--- src/rtl/acknack_out_buffer_param.sv ---
// Go-back-N ACK/NACK retransmission output buffer with generic depth and width.
// Each flit is held until it is acknowledged. A NACK replays from the oldest unacknowledged flit.
module acknack_out_buffer_param #(
    parameter int FLITWIDTH = 32,
    parameter int DEPTH     = 8,
    parameter int LOGDEPTH  = 3,
    parameter int CNTWIDTH  = 16,
    parameter int SIMDELAY  = 2000
) (
    input  logic                 clk,
    input  logic                 rst,
    output logic [FLITWIDTH-1:0] FLIT_out,
    output logic                 VALID_out,
    output logic                 FWDAUX1_out,
    input  logic                 BWDAUX1_in,
    input  logic                 BWDAUX2_in,
    input  logic                 BWDAUX3_in,
    input  logic                 write,
    input  logic [FLITWIDTH-1:0] data_in,
    output logic                 full,
    output logic                 almost_full,
    output logic [LOGDEPTH:0]    occupancy,
    output logic [CNTWIDTH-1:0]  replay_count,
    output logic                 overflow_err,
    output logic                 spurious_ack_err
);

    localparam logic [LOGDEPTH-1:0] PTR_ONE   = LOGDEPTH'(1);
    localparam logic [LOGDEPTH:0]   CNT_FULL  = (LOGDEPTH+1)'(DEPTH);
    localparam logic [LOGDEPTH:0]   CNT_ALMST = (LOGDEPTH+1)'(DEPTH-1);

    // The transport delay is a simulation-only modelling aid and is not applied in this RTL.
    if (SIMDELAY < 0) begin : gSimDelayCheck
    end

    logic unusedAux;
    assign unusedAux = &{1'b0, BWDAUX3_in};

    logic [FLITWIDTH-1:0] mem_q [DEPTH];
    logic [LOGDEPTH-1:0]  wrPtr_q, wrPtr_d, rdPtr_q, rdPtr_d, ackPtr_q, ackPtr_d;
    logic [LOGDEPTH-1:0]  discard_q, discard_d;
    logic [LOGDEPTH:0]    unsent_q, unsent_d, occ_q, occ_d;
    logic [CNTWIDTH-1:0]  count_q, count_d;
    logic                 replay_q, replay_d, ovf_q, ovf_d, spur_q, spur_d;
    logic                 push, respTaken, nackTaken, ackTaken, ackRetire, sendAdv;
    logic [LOGDEPTH:0]    pushExt, retireExt, sendExt;

    assign full             = (occ_q == CNT_FULL);
    assign almost_full      = (occ_q >= CNT_ALMST);
    assign occupancy        = occ_q;
    assign replay_count     = count_q;
    assign overflow_err     = ovf_q;
    assign spurious_ack_err = spur_q;
    assign FLIT_out         = mem_q[rdPtr_q];
    assign VALID_out        = (unsent_q != '0) || replay_q;
    assign FWDAUX1_out      = replay_q;

    always_comb begin
        push      = write && !full;
        respTaken = BWDAUX2_in && (discard_q == '0);
        nackTaken = respTaken && !BWDAUX1_in;
        ackTaken  = respTaken && BWDAUX1_in;
        ackRetire = ackTaken && (occ_q != '0);
        sendAdv   = (unsent_q != '0) && !nackTaken;
        pushExt   = {{LOGDEPTH{1'b0}}, push};
        retireExt = {{LOGDEPTH{1'b0}}, ackRetire};
        sendExt   = {{LOGDEPTH{1'b0}}, sendAdv};

        wrPtr_d   = wrPtr_q;
        rdPtr_d   = rdPtr_q;
        ackPtr_d  = ackPtr_q;
        discard_d = discard_q;
        count_d   = count_q;
        ovf_d     = ovf_q;
        spur_d    = spur_q;
        replay_d  = nackTaken;
        occ_d     = occ_q + pushExt - retireExt;
        unsent_d  = unsent_q + pushExt - sendExt;

        if (push)
            wrPtr_d = wrPtr_q + PTR_ONE;
        if (write && full)
            ovf_d = 1'b1;
        if (BWDAUX2_in && (discard_q != '0))
            discard_d = discard_q - PTR_ONE;
        if (ackRetire)
            ackPtr_d = ackPtr_q + PTR_ONE;
        if (ackTaken && (occ_q == '0))
            spur_d = 1'b1;

        // Rewind: everything still held becomes unsent again, and the in-flight flits
        // beyond the NACKed one will each draw a NACK that must be swallowed.
        if (nackTaken) begin
            rdPtr_d   = ackPtr_q;
            unsent_d  = occ_q + pushExt;
            discard_d = rdPtr_q - ackPtr_q - PTR_ONE;
            if (count_q != '1)
                count_d = count_q + CNTWIDTH'(1);
        end else if (sendAdv) begin
            rdPtr_d = rdPtr_q + PTR_ONE;
        end
    end

    always_ff @(posedge clk or negedge rst) begin
        if (!rst) begin
            wrPtr_q   <= '0;
            rdPtr_q   <= '0;
            ackPtr_q  <= '0;
            discard_q <= '0;
            unsent_q  <= '0;
            occ_q     <= '0;
            count_q   <= '0;
            replay_q  <= 1'b0;
            ovf_q     <= 1'b0;
            spur_q    <= 1'b0;
        end else begin
            wrPtr_q   <= wrPtr_d;
            rdPtr_q   <= rdPtr_d;
            ackPtr_q  <= ackPtr_d;
            discard_q <= discard_d;
            unsent_q  <= unsent_d;
            occ_q     <= occ_d;
            count_q   <= count_d;
            replay_q  <= replay_d;
            ovf_q     <= ovf_d;
            spur_q    <= spur_d;
        end
    end

    always_ff @(posedge clk or negedge rst) begin
        if (!rst) begin
            for (int i = 0; i < DEPTH; i++)
                mem_q[i] <= '0;
        end else if (push) begin
            mem_q[wrPtr_q] <= data_in;
        end
    end

endmodule

--- config.mk ---
export PLATFORM = ihp-sg13g2
export DESIGN_NAME = acknack_out_buffer_param
export DESIGN_NICKNAME = d
export VERILOG_FILES = /design/src/rtl/acknack_out_buffer_param.sv
export SDC_FILE = /design/constraint.sdc
export NUM_CORES = 1
export LEC_CHECK = 0
export BUFFER_PORTS_ARGS = -buffer_cell sg13g2_buf_2
export CAP_MARGIN = 40
export CORE_MARGIN = 24
export CORE_UTILIZATION = 45
export CTS_BUF_LIST = sg13g2_buf_2
export CTS_CLUSTER_DIAMETER = 120
export DETAILED_ROUTE_END_ITERATION = 10
export SYNTH_ARGS = -nofsm -noshare
export SYNTH_HDL_FRONTEND = slang
export SYNTH_SLANG_ARGS = --single-unit
export TNS_END_PERCENT = 100
--- constraint.sdc ---
create_clock -name clk -period 1.98 [get_ports clk]
set_clock_uncertainty 0.2 [all_clocks]
set_input_delay 0.099 -clock clk [delete_from_list [all_inputs] [get_ports clk]]
set_output_delay 0.099 -clock clk [all_outputs]
set_load 0.01 [all_outputs]
Word-level counts from Yosys, hierarchy flattened
Cells that the tools add are included.
Widths: inputs -> output; s select.
- add/subtract/negate cells: 11
- $mul: 0
- div/mod/pow operators: 0
- muxes and demuxes: 11
- eq/ne operators: 2
- shift-type cells: 0
- bitwise logic cells: 2
- reductions and logical operators: 22
- order comparisons: 4
- operator list (cell ; count):
    $bwmux 256 ; 1
    $bmux 32 s3 ; 1
    $demux 32 s3 ; 1
    $mux 32 ; 3
    $add 16x1->16 const B ; 1
    $ne 16x16->1 const B ; 1
    $mux 3 ; 4
    $logic_and 1x1->1 ; 10
    $add 3x1->3 const B ; 3
    $add 4x1->4 ; 2
    $ge 4x4->1 const B ; 2
    $not 3->4 ; 2
    $reduce_bool 4->1 ; 2
    $sub 4x1->4 ; 2
    $sub 3x1->3 const B ; 2
    $eq 4x4->1 const B ; 1
    $ge 4x3->1 const B ; 1
    $logic_not 4->1 ; 1
    $lt 4x1->1 const B ; 1
    $mux 4 ; 1
    $reduce_bool 2->1 ; 2
    $logic_not 1->1 ; 3
    $logic_not 3->1 ; 1
    $reduce_bool 3->1 ; 1
    3 further kinds ; 3
- output and inout bits: 58
- memory bits (read-only): 0
- memories: 0
- RAM bits: 0
- bits in latches: 0
- flip-flop bits (word level): 295

Longest topological paths before layout
Gate-level depths: netlist of the first run.
- depth in word-level cells: 7
- depth in mapped cells: 8
- depth with buffers taken out: 5

Worst setup path before layout of the first run
Ideal clock, no wire load.
- path type: register to register
- start: register occ_q[1] (netlist: occupancy[1])
- end: register mem_q[193] (netlist bit)
- arrival: 1.163 ns
- required time: 1.658 ns
- cell stages (with the launch flop): 8
- path slack: 0.495 ns
- path buffers: 3
- cells stage by stage: dfrbpq_1 buf_8 or3_2 o21ai_1 buf_4 nor4_2 buf_8 mux2_1
- word-level cells in the longest chain between the ends: 3
- RTL lines (what ; RTL line ; RTL):
    from (decl) ; 42 ; logic [LOGDEPTH:0] unsent_q, unsent_d, occ_q, occ_d;
    from (signal assigned) ; 111 ; occ_q <= '0;
    from (signal assigned) ; 122 ; occ_q <= occ_d;
    $eq 4x4->1 ; 48 ; assign full = (occ_q == CNT_FULL);
    $logic_not 1->1 ; 59 ; push = write && !full;
    $logic_and 1x1->1 ; 59 ;
    to (signal, indexed assignment) ; 135 ; mem_q[wrPtr_q] <= data_in;
    to (decl) ; 39 ; logic [FLITWIDTH-1:0] mem_q [DEPTH];
Every way passes these cells.
A chain may end at the register's enable or synchronous reset.

Final worst setup path of the first run
- start: register rdPtr_q[0]
- end: output FLIT_out[28]
- word-level cells in the longest chain between the ends: 4
- RTL lines (what ; RTL line ; RTL):
    from (decl) ; 40 ; logic [LOGDEPTH-1:0] wrPtr_q, wrPtr_d, rdPtr_q, rdPtr_d, ackPtr_q, ackPtr_d;
    from (signal assigned) ; 118 ; rdPtr_q <= rdPtr_d;
    $not 3->4 (implied by the code) ; 54 ; assign FLIT_out = mem_q[rdPtr_q];
    $bmux 32 s3 ; 54 ;
    $mux 32 (implied by the code) (2 in a row) ; 54 ;
    to (decl) ; 12 ; output logic [FLITWIDTH-1:0] FLIT_out,
Every way passes these cells. The select of a mux whose other input is x is not followed.

==> impl_results.md, run 1 <==
- Clock insertion delay at the later pin of the skew report: 0.46 ns
- Number of vias per cell: 6.93
- Pins over their fanout limit: 0
- Metal4 routed wirelength: 688 um
- Horizontal extent of the die: 285 um
- Final cell count without fillers: 1175
- Final non-filler cell area: 27500 um2
- Average wire per standard cell: 37.1 um
- Total Power: 0.0220 W
- Library cell used as clock root buffer: buf_2
- Most used standard cells in the synthesized netlist: 295 x dfrbpq_1, 295 x mux2_1, 64 x mux4_1
- Area grow syn2layout: 8.91%
- Inst Count DP: 1087
- Upper clock frequency limit: 546 MHz
- Post-route DRC: 0
- Launching element type of the critical path: flop
- Starting utilization of the core area: 0.455
- Peak VDD IR: 6.06 mV
- Final wirelength: 43700 um
- Total negative slack: 0 ns
- Number of buffers between clock root and the deepest sink: 3
- Maximum fanout count along the critical path: 8
- Total core area: 55500 um2
- Warnings, synthesis: 1
- Category of the critical setup timing path: flop to primary output
- Final critical delay including setup and external delays: 1.83 ns
- Number of buffers added by the clock tree synthesis step: 46
- Total count of max-transition violations in the final report: 0
- Crit path DAT: 1.53 ns
- H-tree Lvls: 3
- Max capacitance violation total: 0
- Instance count along the most critical hold path: 3
- Standard-cell row count: 62
- Iteration-0 DRC count of the detailed router: 363
- Core utilization of the finished layout: 0.496
- Synthesized area per cell: 26.7 um2
- Ratio of cells with drive above 1 in the final layout: 0.180
- Largest net degree at the start of global routing: 9
- Tapcell Cnt: 0
- Number of nets with antenna violations after routing: 0
- Number of primary I/O pins: 96
- Req. time, crit path: 1.68 ns
- Quantity of I/O buffers inserted on ports: 94
- Die Height: 285 um
- Synth top area share: 0.573
- Final hold violations: 0
- Slew of the pin with the lowest slew margin: 0.537 ns
- Summed instance area of the synthesized netlist: 25200 um2
- Distinct cell type count after synthesis: 35
- Reg clk slew, reported paths: 0.09 ns
- Total power divided by cell area: 800 nW/um2
- Vias in the first global route: 9192
- Leak: 1940 nW
- Crit end category: primary output
- Tightest Hold Check Type: primary input to flop
- Final Wtd Congestion: 0.509
- Total Die Area: 81100 um2
- Global-route wire length before repair: 67600 um
- Number of setup violations in the final report: 0
- Main area contributors after synthesis: dfrbpq_1 57%, mux2_1 21%, mux4_1 9.7%, buf_1 1.8%, buf_8 1.2%
- Final #Nets: 1211
- Total congestion overflow after global routing: 0
- Crit share post-route: 0.925
- Max-Slew Margin vs Limit: 0.786
- Cell type with the largest total area after synthesis: dfrbpq_1
- Post-placement cell area: 26300 um2
- Metal2 WL: 22500 um
- Proportion of synthesized chip area in sequential cells: 0.573
- Flop and latch count out of synthesis: 295
- Metal3 routed wirelength: 20500 um
- Sink count of the clock tree: 295
- Worst r2r path cells: 7
- Overall track demand over capacity in global routing: 0.0705
- Synth Net Count: 983
- Main synth FF type: dfrbpq_1
- Number of vias in the routed layout: 8143
- Number of antenna violations at the first check in global routing: 1
- Status: finished, final reports clean
- Placed wire-length estimate after detailed placement: 31800 um
- Antenna diodes: 0
- Number of setup buffers added after CTS: 0
- CTS tree: built
- Detailed Routing Iterations Pass 1: 4
- Setup repair after global routing missed its margin: false
- Cells after synthesis: 945
[kinds of logic (layout without fill, tap and decap cells)]
logic type | Yosys count | in the layout | share of synthesized area
xor gates and xnor gates | 24 | 24 | 0.0138
muxes | 359 | 359 | 0.309
AOI/OAI and AO/OA | 37 | 37 | 0.0152
buffers and inverters | 118 | 348 | 0.0447
DFF | 295 | 295 | 0.573
and+or+nand+nor | 112 | 112 | 0.0451
[critical path, cell delays in order (launching register included)]
cell and delay, ns:
dfrbpq_1 0.23, buf_8 0.11, buf_1 0.12, buf_8 0.13
mux4_1 0.23, mux2_2 0.16, buf_2 0.10
[where the power goes]
group	switching [W]	total, W	internal, W
Combinational	0.00276	0.00738	0.00462
Sequential	0.00103	0.0129	0.0118
Clock	0.00126	0.00175	0.000497
[per-stage QoR]
| stage | setup WS (ns) | hold WS (ns) |
|---|---|---|
| 2_1_floorplan | 0.495 | -0.00399 |
| 3_3_place_gp | 0.254 | 0.0744 |
| 3_5_place_dp | 0.249 | 0.0829 |
| 4_1_cts | 0.00587 | 0.0425 |
| 5_1_grt | 0.00531 | 0.00293 |
| 6_report | 0.149 | 0.0603 |
[metal layers]
layer,share of wire,track usage
Metal5,0.00027,0
Metal3,0.47,0.120
Metal4,0.016,0.000211
Metal2,0.52,0.166
[layout by cell type, fill, tap and decap left out, types with 2 or more instances in the layout]
cell type      synthesis  routed
o21ai_1               14      14
nor4_1                11      11
nand4_1               13      13
nor3_1                10      10
buf_2                 24     178
or3_1                  3       3
a22oi_1                3       3
nor2_1                12      12
dfrbpq_1             295     293
a21o_1                 4       4
mux4_1                64      64
nor2b_1                5       5
nand2_1               15      15
dlygate4sd3_1          0      38
and2_1                 8       8
xor2_1                10      10
a21oi_1               11      11
a221oi_1               4       4
mux2_1               295     294
xnor2_1               14      14
and4_1                 2       2
buf_1                 63      98
and3_1                 2       2
dfrbpq_2               0       2
inv_1                 11      12
buf_8                 13       6
inv_2                  2       2
or2_1                  3       3
buf_4                  5      14
nor4_2                 6       6
nand3_1               10      10
nand2b_1               7       7
nand3b_1               2       2
[final cells by class]
cell class              instances  area, um2
flip-flops and latches        295      14500
clock buffers                  49        445
repair buffers                285       2850
inverters                      13       74.4
fillers                      2938      28000
clock inverters                 1       5.44
multi-input cells             532       9660
[flip-flops by register name, summed over array words and instances (netlist names), 3 cells and up]
| signal | cells |
|---|---|
| mem_q | 256 |
| discard_q | 3 |
| replay_count | 16 |
| rdPtr_q | 3 |
| occupancy | 4 |
| ackPtr_q | 3 |
| wrPtr_q | 3 |
| unsent_q | 4 |
[final timing paths]
check,startpoint,end,slack [ns]
worst min register to register,overflow_err,overflow_err,0.10
worst max register to register,occupancy[0],mem_q[153],0.22
worst max-delay path,rdPtr_q[0],FLIT_out[28],0.15
min in group asynchronous,rst,rdPtr_q[0],0.16
worst min-delay path,data_in[29],mem_q[29],0.06
max in group asynchronous,rst,mem_q[58],0.91
[what timing repair did]
action | in CTS | in global routing
resized for setup | 2 | 17
hold buffers | 37 | 1
endpoints found under the hold margin | 342 | 2
setup endpoints to repair | 8 | 30
No activity file was read; power rests on OpenSTA's default activity.
==> run 2: changes to the inputs <==
- CELL_PAD_IN_SITES_DETAIL_PLACEMENT: default -> 0
- CELL_PAD_IN_SITES_GLOBAL_PLACEMENT: default -> 1
- GPL_TIMING_DRIVEN: default -> 0
- PLACE_DENSITY_LB_ADDON: default -> 0.1
==> run 2 against run 1 <==
Compared with the run above:
- critical path type is now flop to flop
- sequential power about the same
- via count up 0.77%
- flip-flop and latch count unchanged
- die area is the same
- routed wire length increased by 10%
- largest cell class unchanged
==> impl_results.md, run 2 (synthesized netlist as in run 1, its figures left out) <==
- Number of nets with antenna violations after routing: 0 (unchanged)
- Clock insertion delay at the later pin of the skew report: 0.46 ns (about the same)
- Reg clk slew, reported paths: 0.09 ns (about the same)
- Iteration-0 DRC count of the detailed router: 343 (-5.5%)
- Req. time, crit path: 2.12 ns (+0.44 ns)
- Ratio of cells with drive above 1 in the final layout: 0.184 (+0.00320)
- Number of primary I/O pins: 96 (unchanged)
- Average wire per standard cell: 39.8 um (+7.0%)
- Sink count of the clock tree: 295 (unchanged)
- Starting utilization of the core area: 0.455 (unchanged)
- Detailed Routing Iterations Pass 1: 4 (unchanged)
- Post-route DRC: 0 (unchanged)
- Total core area: 55500 um2 (unchanged)
- Placed wire-length estimate after detailed placement: 34700 um (+9.1%)
- Number of buffers between clock root and the deepest sink: 3 (unchanged)
- Final wirelength: 48100 um (+10%)
- Final Wtd Congestion: 0.497 (-2.4%)
- Most common cell on crit path: buf_2
- Maximum fanout count along the critical path: 8 (unchanged)
- Total count of max-transition violations in the final report: 0 (unchanged)
- Category of cells accounting for the largest share of critical-path delay: buffers and inverters
- Die Height: 285 um (unchanged)
- Largest register FFs: 256 (unchanged)
- Setup repair after global routing missed its margin: true
- Crit path DAT: 1.98 ns (+0.45 ns)
- Total power divided by cell area: 803 nW/um2 (+0.39%)
- Standard-cell row count: 62 (unchanged)
- Worst stage delay on the critical path: 0.22 ns (about the same)
- Peak VDD IR: 8.86 mV (+46%)
- Leak: 1900 nW (-1.8%)
- Number of setup violations in the final report: 0 (unchanged)
- Area grow syn2layout: 12.0%
- Max-Slew Margin vs Limit: 0.847 (+0.0615)
- Launching element type of the critical path: flop
- Number of buffers added by the clock tree synthesis step: 46 (unchanged)
- Master of the slowest instance on the critical path: dfrbpq_1
- Max capacitance violation total: 0 (unchanged)
- Number of vias in the routed layout: 8206 (+0.77%)
- FF-to-FF setup slack: 0.14 ns (-0.08 ns)
- Area occupied by multi-input gates: 9660 um2 (unchanged)
- CTS tree: built
- Horizontal extent of the die: 285 um (unchanged)
- Total congestion overflow after global routing: 0 (unchanged)
- Total Power: 0.0227 W (+3.2%)
- Storage cell area: 14500 um2 (about the same)
- Antenna diodes: 0 (unchanged)
- H-tree Lvls: 3 (unchanged)
- Total Die Area: 81100 um2 (unchanged)
- Number of vias per cell: 6.79 (-2.1%)
- Most frequent cells in the layout: 294 x dfrbpq_1, 294 x mux2_1, 157 x buf_2, 121 x buf_1, 64 x mux4_1
- Category of the critical setup timing path: flop to flop
- Tapcell Cnt: 0 (unchanged)
- Crit end category: flop
- Global-route wire length before repair: 72000 um (+6.6%)
- Overall track demand over capacity in global routing: 0.0774 (+0.00691)
- Final critical delay including setup and external delays: 1.84 ns (+0.0114 ns)
- Tightest Hold Check Type: primary input to flop
- Slew of the pin with the lowest slew margin: 0.383 ns (-0.154 ns)
- Crit path buffers/inverters: 6 (+2)
- Final hold violations: 0 (unchanged)
- Core utilization of the finished layout: 0.510 (+0.0140)
- Final #Nets: 1245 (+2.8%)
- Crit-path cells: buf_8 -> or3_2 -> o21ai_1 -> buf_4 -> buf_2 -> nor3_1 -> buf_2 -> buf_4 -> buf_2 -> mux2_1
- Status: finished, final reports clean
- Library cell used as clock root buffer: buf_2
- Upper clock frequency limit: 543 MHz (-0.62%)
- Layout filler cell count: 2931 (-0.24%)
- Crit share post-route: 0.931 (+0.00575)
- Biggest register: mem_q
- Largest net degree at the start of global routing: 9 (unchanged)
- Number of antenna violations at the first check in global routing: 0 (-1)
- Quantity of I/O buffers inserted on ports: 61 (-35%)
- Pins over their fanout limit: 0 (unchanged)
- Vias in the first global route: 9302 (+1.2%)
-- run 2: cell type report --
type                    count  area share
inverters                  13     0.00263
plain buffers             103      0.0420
multi-input cells         532       0.342
repair buffers            216      0.0862
clock inverters             1    0.000193
flip-flops and latches    295       0.511
clock buffers              49      0.0157
-- run 2: power breakdown --
group / internal (W) / switching (W)
clock: 0.000497 / 0.00130
combinational: 0.00510 / 0.00303
sequential: 0.0118 / 0.000956
total: 0.0174 / 0.00529
-- run 2: worst reg2reg max path, stage delays in order, from the launching register on --
cell      delay, ns
dfrbpq_1       0.22
buf_8          0.09
or3_2          0.20
o21ai_1        0.11
buf_4          0.12
buf_2          0.14
nor3_1         0.07
buf_2          0.14
buf_4          0.11
buf_2          0.16
mux2_1         0.16
-- run 2: repair_timing --
| action | CTS | global route |
|---|---|---|
| gates resized for setup | 67 | 37 |
| setup buffers | 8 | 4 |
| endpoints found under the hold margin | 282 | 4 |
| hold buffers | 37 | 1 |
| pin swaps | 4 | 0 |
| cloned | 0 | 0 |
| endpoints found under the setup margin | 160 | 133 |
-- run 2: per-stage QoR --
step	TNS (ns)	cell area, um2	setup slack (ns)	hold slack [ns]	cells
2_1_floorplan	0	25200	0.495	-0.00399	945
3_3_place_gp	-645.31	25800	-2.33	0.0730	1006
3_5_place_dp	-29.76	26600	-0.473	0.0774	1111
4_1_cts	0	28000	0.00220	0.00459	1205
5_1_grt	-0.0106	28300	-0.00821	0.0273	1209
6_report	0	28300	0.137	0.0952	1209
-- run 2: path summary, 6_finish.rpt --
check | start | endpoint | cells after the start
min | data_in[27] | mem_q[155] | 3
max | occupancy[1] | mem_q[157] | 10
min in group asynchronous | rst | mem_q[192] | 4
max in group asynchronous | rst | mem_q[165] | 7
max reg2reg | occupancy[1] | mem_q[157] | 10
min reg2reg | overflow_err | overflow_err | 1
-- run 2: routing by layer --
metal | wire length (um) | GRT usage | vias up
Metal5 | 0 | 0 | -
Metal4 | 457 | 0.00116 | 0
Metal1 | - | - | 4268
Metal3 | 22300 | 0.131 | 53
Metal2 | 25300 | 0.183 | 3885
==> run 3: changes to the inputs <==
- CELL_PAD_IN_SITES_DETAIL_PLACEMENT: 0 -> default
- CELL_PAD_IN_SITES_GLOBAL_PLACEMENT: 1 -> default
- PLACE_DENSITY: default -> 0.67
- PLACE_DENSITY_LB_ADDON: 0.1 -> default
- clock period: 1.98 -> 1.55 ns (I/O delays scaled with it)
==> run 3 against run 2 <==
Compared with the run above:
- the run now ends with setup timing unresolved
- combinational power rose by 54%
- via count rose by 7.7%
- routed wire length rose by 6.9%
- sequential power rose by 28%
- critical path depth fell by 3
- hold slack got worse by 0.039 ns
- critical endpoint is now FLIT_out[31]
- largest cell class unchanged
==> impl_results.md, run 3 (synthesized netlist as in run 1, its figures left out) <==
- Crit-path cells: buf_8 -> buf_1 -> buf_8 -> buf_16 -> mux4_1 -> mux2_2 -> buf_2
- Horizontal extent of the die: 285 um (unchanged)
- Most frequent cells in the layout: 291 x mux2_1, 286 x dfrbpq_1, 152 x buf_1, 129 x buf_2
- Ratio of cells with drive above 1 in the final layout: 0.226 (+0.0421)
- Die Height: 285 um (unchanged)
- Metal3 routed wirelength: 22400 um (+0.17%)
- Status: complete, but fails checks
- Switching power summed over all nets: 0.00736 W (+39%)
- Crit end category: primary output
- Overall track demand over capacity in global routing: 0.0794 (+0.00195)
- Setup repair after global routing missed its margin: true
- Standard-cell row count: 62 (unchanged)
- Total congestion overflow after global routing: 0 (unchanged)
- Cell-internal power: 0.0239 W (+37%)
- Number of primary I/O pins: 96 (unchanged)
- Maximum fanout count along the critical path: 8 (unchanged)
- Antenna diodes: 0 (unchanged)
- Final Wtd Congestion: 0.504 (+1.4%)
- Max capacitance violation total: 0 (unchanged)
- Sw frac: 0.236 (+0.00278)
- Number of vias per cell: 6.86 (+1.1%)
- CTS tree: built
- Most common cell on crit path: buf_8
- Pins over their fanout limit: 0 (unchanged)
- Launching element type of the critical path: flop
- Total core area: 55500 um2 (unchanged)
- Sink count of the clock tree: 295 (unchanged)
- Worst stage delay on the critical path: 0.24 ns (+0.02 ns)
- Origin of the worst setup path: rdPtr_q[0]
- Leak: 1810 nW (-4.6%)
- Number of buffers between clock root and the deepest sink: 3 (unchanged)
- Total Power: 0.0312 W (+38%)
- Vias in the first global route: 9518 (+2.3%)
- Quantity of I/O buffers inserted on ports: 61 (unchanged)
- Largest net degree at the start of global routing: 9 (unchanged)
- Logic pwr share: 0.400 (+0.042)
- Slew of the pin with the lowest slew margin: 0.297 ns (-0.0862 ns)
- Most common cell after layout, fill and taps aside: mux2_1
- Worst Hold Margin: 0.0566 ns (-0.0385 ns)
- Worst r2r path cells: 11 (+1)
- Area grow syn2layout: 24.8%
- Proportion of power drawn by flip-flops and latches: 0.526 (-0.037)
- Master of the slowest instance on the critical path: mux4_1
- Tapcell Cnt: 0 (unchanged)
- Beginning of the worst register-to-register path: occupancy[1]
- Crit share post-route: 1.19
- Clock network fraction of design power: 0.074 (-0.005)
- Worst setup margin: -0.296 ns (-0.433 ns)
- Final critical delay including setup and external delays: 1.85 ns
- Peak VDD IR: 9.32 mV (+5.2%)
- FF-to-FF End: mem_q[99]
- Tightest Hold Check Type: primary input to flop
- Number of antenna violations at the first check in global routing: 1 (+1)
- Largest register FFs: 256 (unchanged)
- Global-route wire length before repair: 74000 um (+2.8%)
- Reg clk slew, reported paths: 0.09 ns (about the same)
- Number of vias in the routed layout: 8841 (+7.7%)
- Iteration-0 DRC count of the detailed router: 407 (+19%)
- Post-route DRC: 0 (unchanged)
- Clock insertion delay at the later pin of the skew report: 0.48 ns (+0.02 ns)
- Placed wire-length estimate after detailed placement: 34500 um (-0.59%)
- Layout filler cell count: 2604 (-11%)
- Final wirelength: 51400 um (+6.9%)
- Final #Nets: 1325 (+6.4%)
- Total Die Area: 81100 um2 (unchanged)
- Number of buffers added by the clock tree synthesis step: 46 (unchanged)
- Average wire per standard cell: 39.8 um (+0.22%)
- Req. time, crit path: 1.27 ns (-0.85 ns)
- H-tree Lvls: 3 (unchanged)
- Category of the critical setup timing path: flop to primary output
- Total power divided by cell area: 992 nW/um2 (+23%)
- Number of setup violations in the final report: 174 (+174)
- Upper clock frequency limit: 542 MHz
- Library cell used as clock root buffer: buf_2
- Biggest register: mem_q
- Max-Slew Margin vs Limit: 0.882 (+0.0344)
- Starting utilization of the core area: 0.455 (unchanged)
- Final hold violations: 0 (unchanged)
- FF-to-FF setup slack: -0.11 ns (-0.25 ns)
- Total count of max-transition violations in the final report: 0 (unchanged)
- Violations in the final reports: setup timing
- Crit path DAT: 1.57 ns (-0.41 ns)
- Number of nets with antenna violations after routing: 0 (unchanged)
- Metal4 routed wirelength: 1050 um (+130%)
- Metal2 WL: 27900 um (+10%)
- Termination of the worst setup path: FLIT_out[31]
- Detailed Routing Iterations Pass 1: 5 (+1)
run 3: cell count changes in the layout (fill, tap and decap cells not counted), moves of 7 or more:
cell	previous run	this run
dfrbpq_1	294	286
dfrbpq_2	1	9
buf_16	5	64
buf_2	157	129
buf_1	121	152
buf_4	21	14
buf_8	26	48
run 3: timing repair:
item | CTS | global route
pin swaps | 6 | 18
hold buffers | 37 | 5
endpoints found under the setup margin | 280 | 275
endpoints found under the hold margin | 282 | 9
setup buffers | 61 | 46
gates resized for setup | 278 | 97
run 3: worst max-delay path, delay by kind of cell, from the launching register on:
kind | cells | cell delay, ns
buffers and inverters | 5 | 0.46
muxes | 2 | 0.41
DFF | 1 | 0.21
run 3: per-stage QoR:
stage | setup WS, ns | cell area, um2 | util | instances | setup TNS, ns
6_report | -0.296 | 31500 | 0.568 | 1289 | -13.40
5_1_grt | -0.432 | 31500 | 0.568 | 1289 | -30.20
2_1_floorplan | 0.0646 | 25200 | - | 945 | 0
4_1_cts | -0.318 | 30500 | 0.550 | 1251 | -19.92
3_3_place_gp | -2.66 | 25800 | 0.465 | 1006 | -768.63
3_5_place_dp | -0.809 | 26600 | 0.479 | 1112 | -116.70
run 3: final cells by class:
class | instances | area [um2] | area share
flip-flops and latches | 295 | 14500 | 0.459
multi-input cells | 532 | 9770 | 0.310
repair buffers | 307 | 5210 | 0.165
plain buffers | 92 | 1530 | 0.0485
clock buffers | 49 | 445 | 0.0141
inverters | 13 | 74.4 | 0.00236
clock inverters | 1 | 5.44 | 0.000173
run 3: worst min-delay path by stage:
stage                     cells past startpoint  slack, ns              from               end
after floorplan                               0      -0.03               rst       FWDAUX1_out
after global placement                        1       0.07      overflow_err      overflow_err
after detailed placement                      1       0.08  spurious_ack_err  spurious_ack_err
after CTS                                     3       0.04               rst         mem_q[48]
after global routing                          4      0.007             write      overflow_err
final                                         3       0.06       data_in[28]        mem_q[156]
run 3: layer usage:
metal,part of all wire,up-vias,GRT usage
Metal1,-,4422,-
Metal2,0.54,4280,0.193
Metal3,0.44,135,0.130
Metal4,0.020,4,0.000845
Metal5,0.00058,-,0
run 3: power groups by stage:
stage | combinational, W | sequential, W | clock [W]
4_1_cts | 0.0119 | 0.0164 | 0.00229
6_report | 0.0125 | 0.0164 | 0.00232
3_3_place_gp | 0.00951 | 0.0166 | 0
2_1_floorplan | 0.00720 | 0.0162 | 0
5_1_grt | 0.0133 | 0.0167 | 0.00258
3_5_place_dp | 0.00991 | 0.0166 | 0
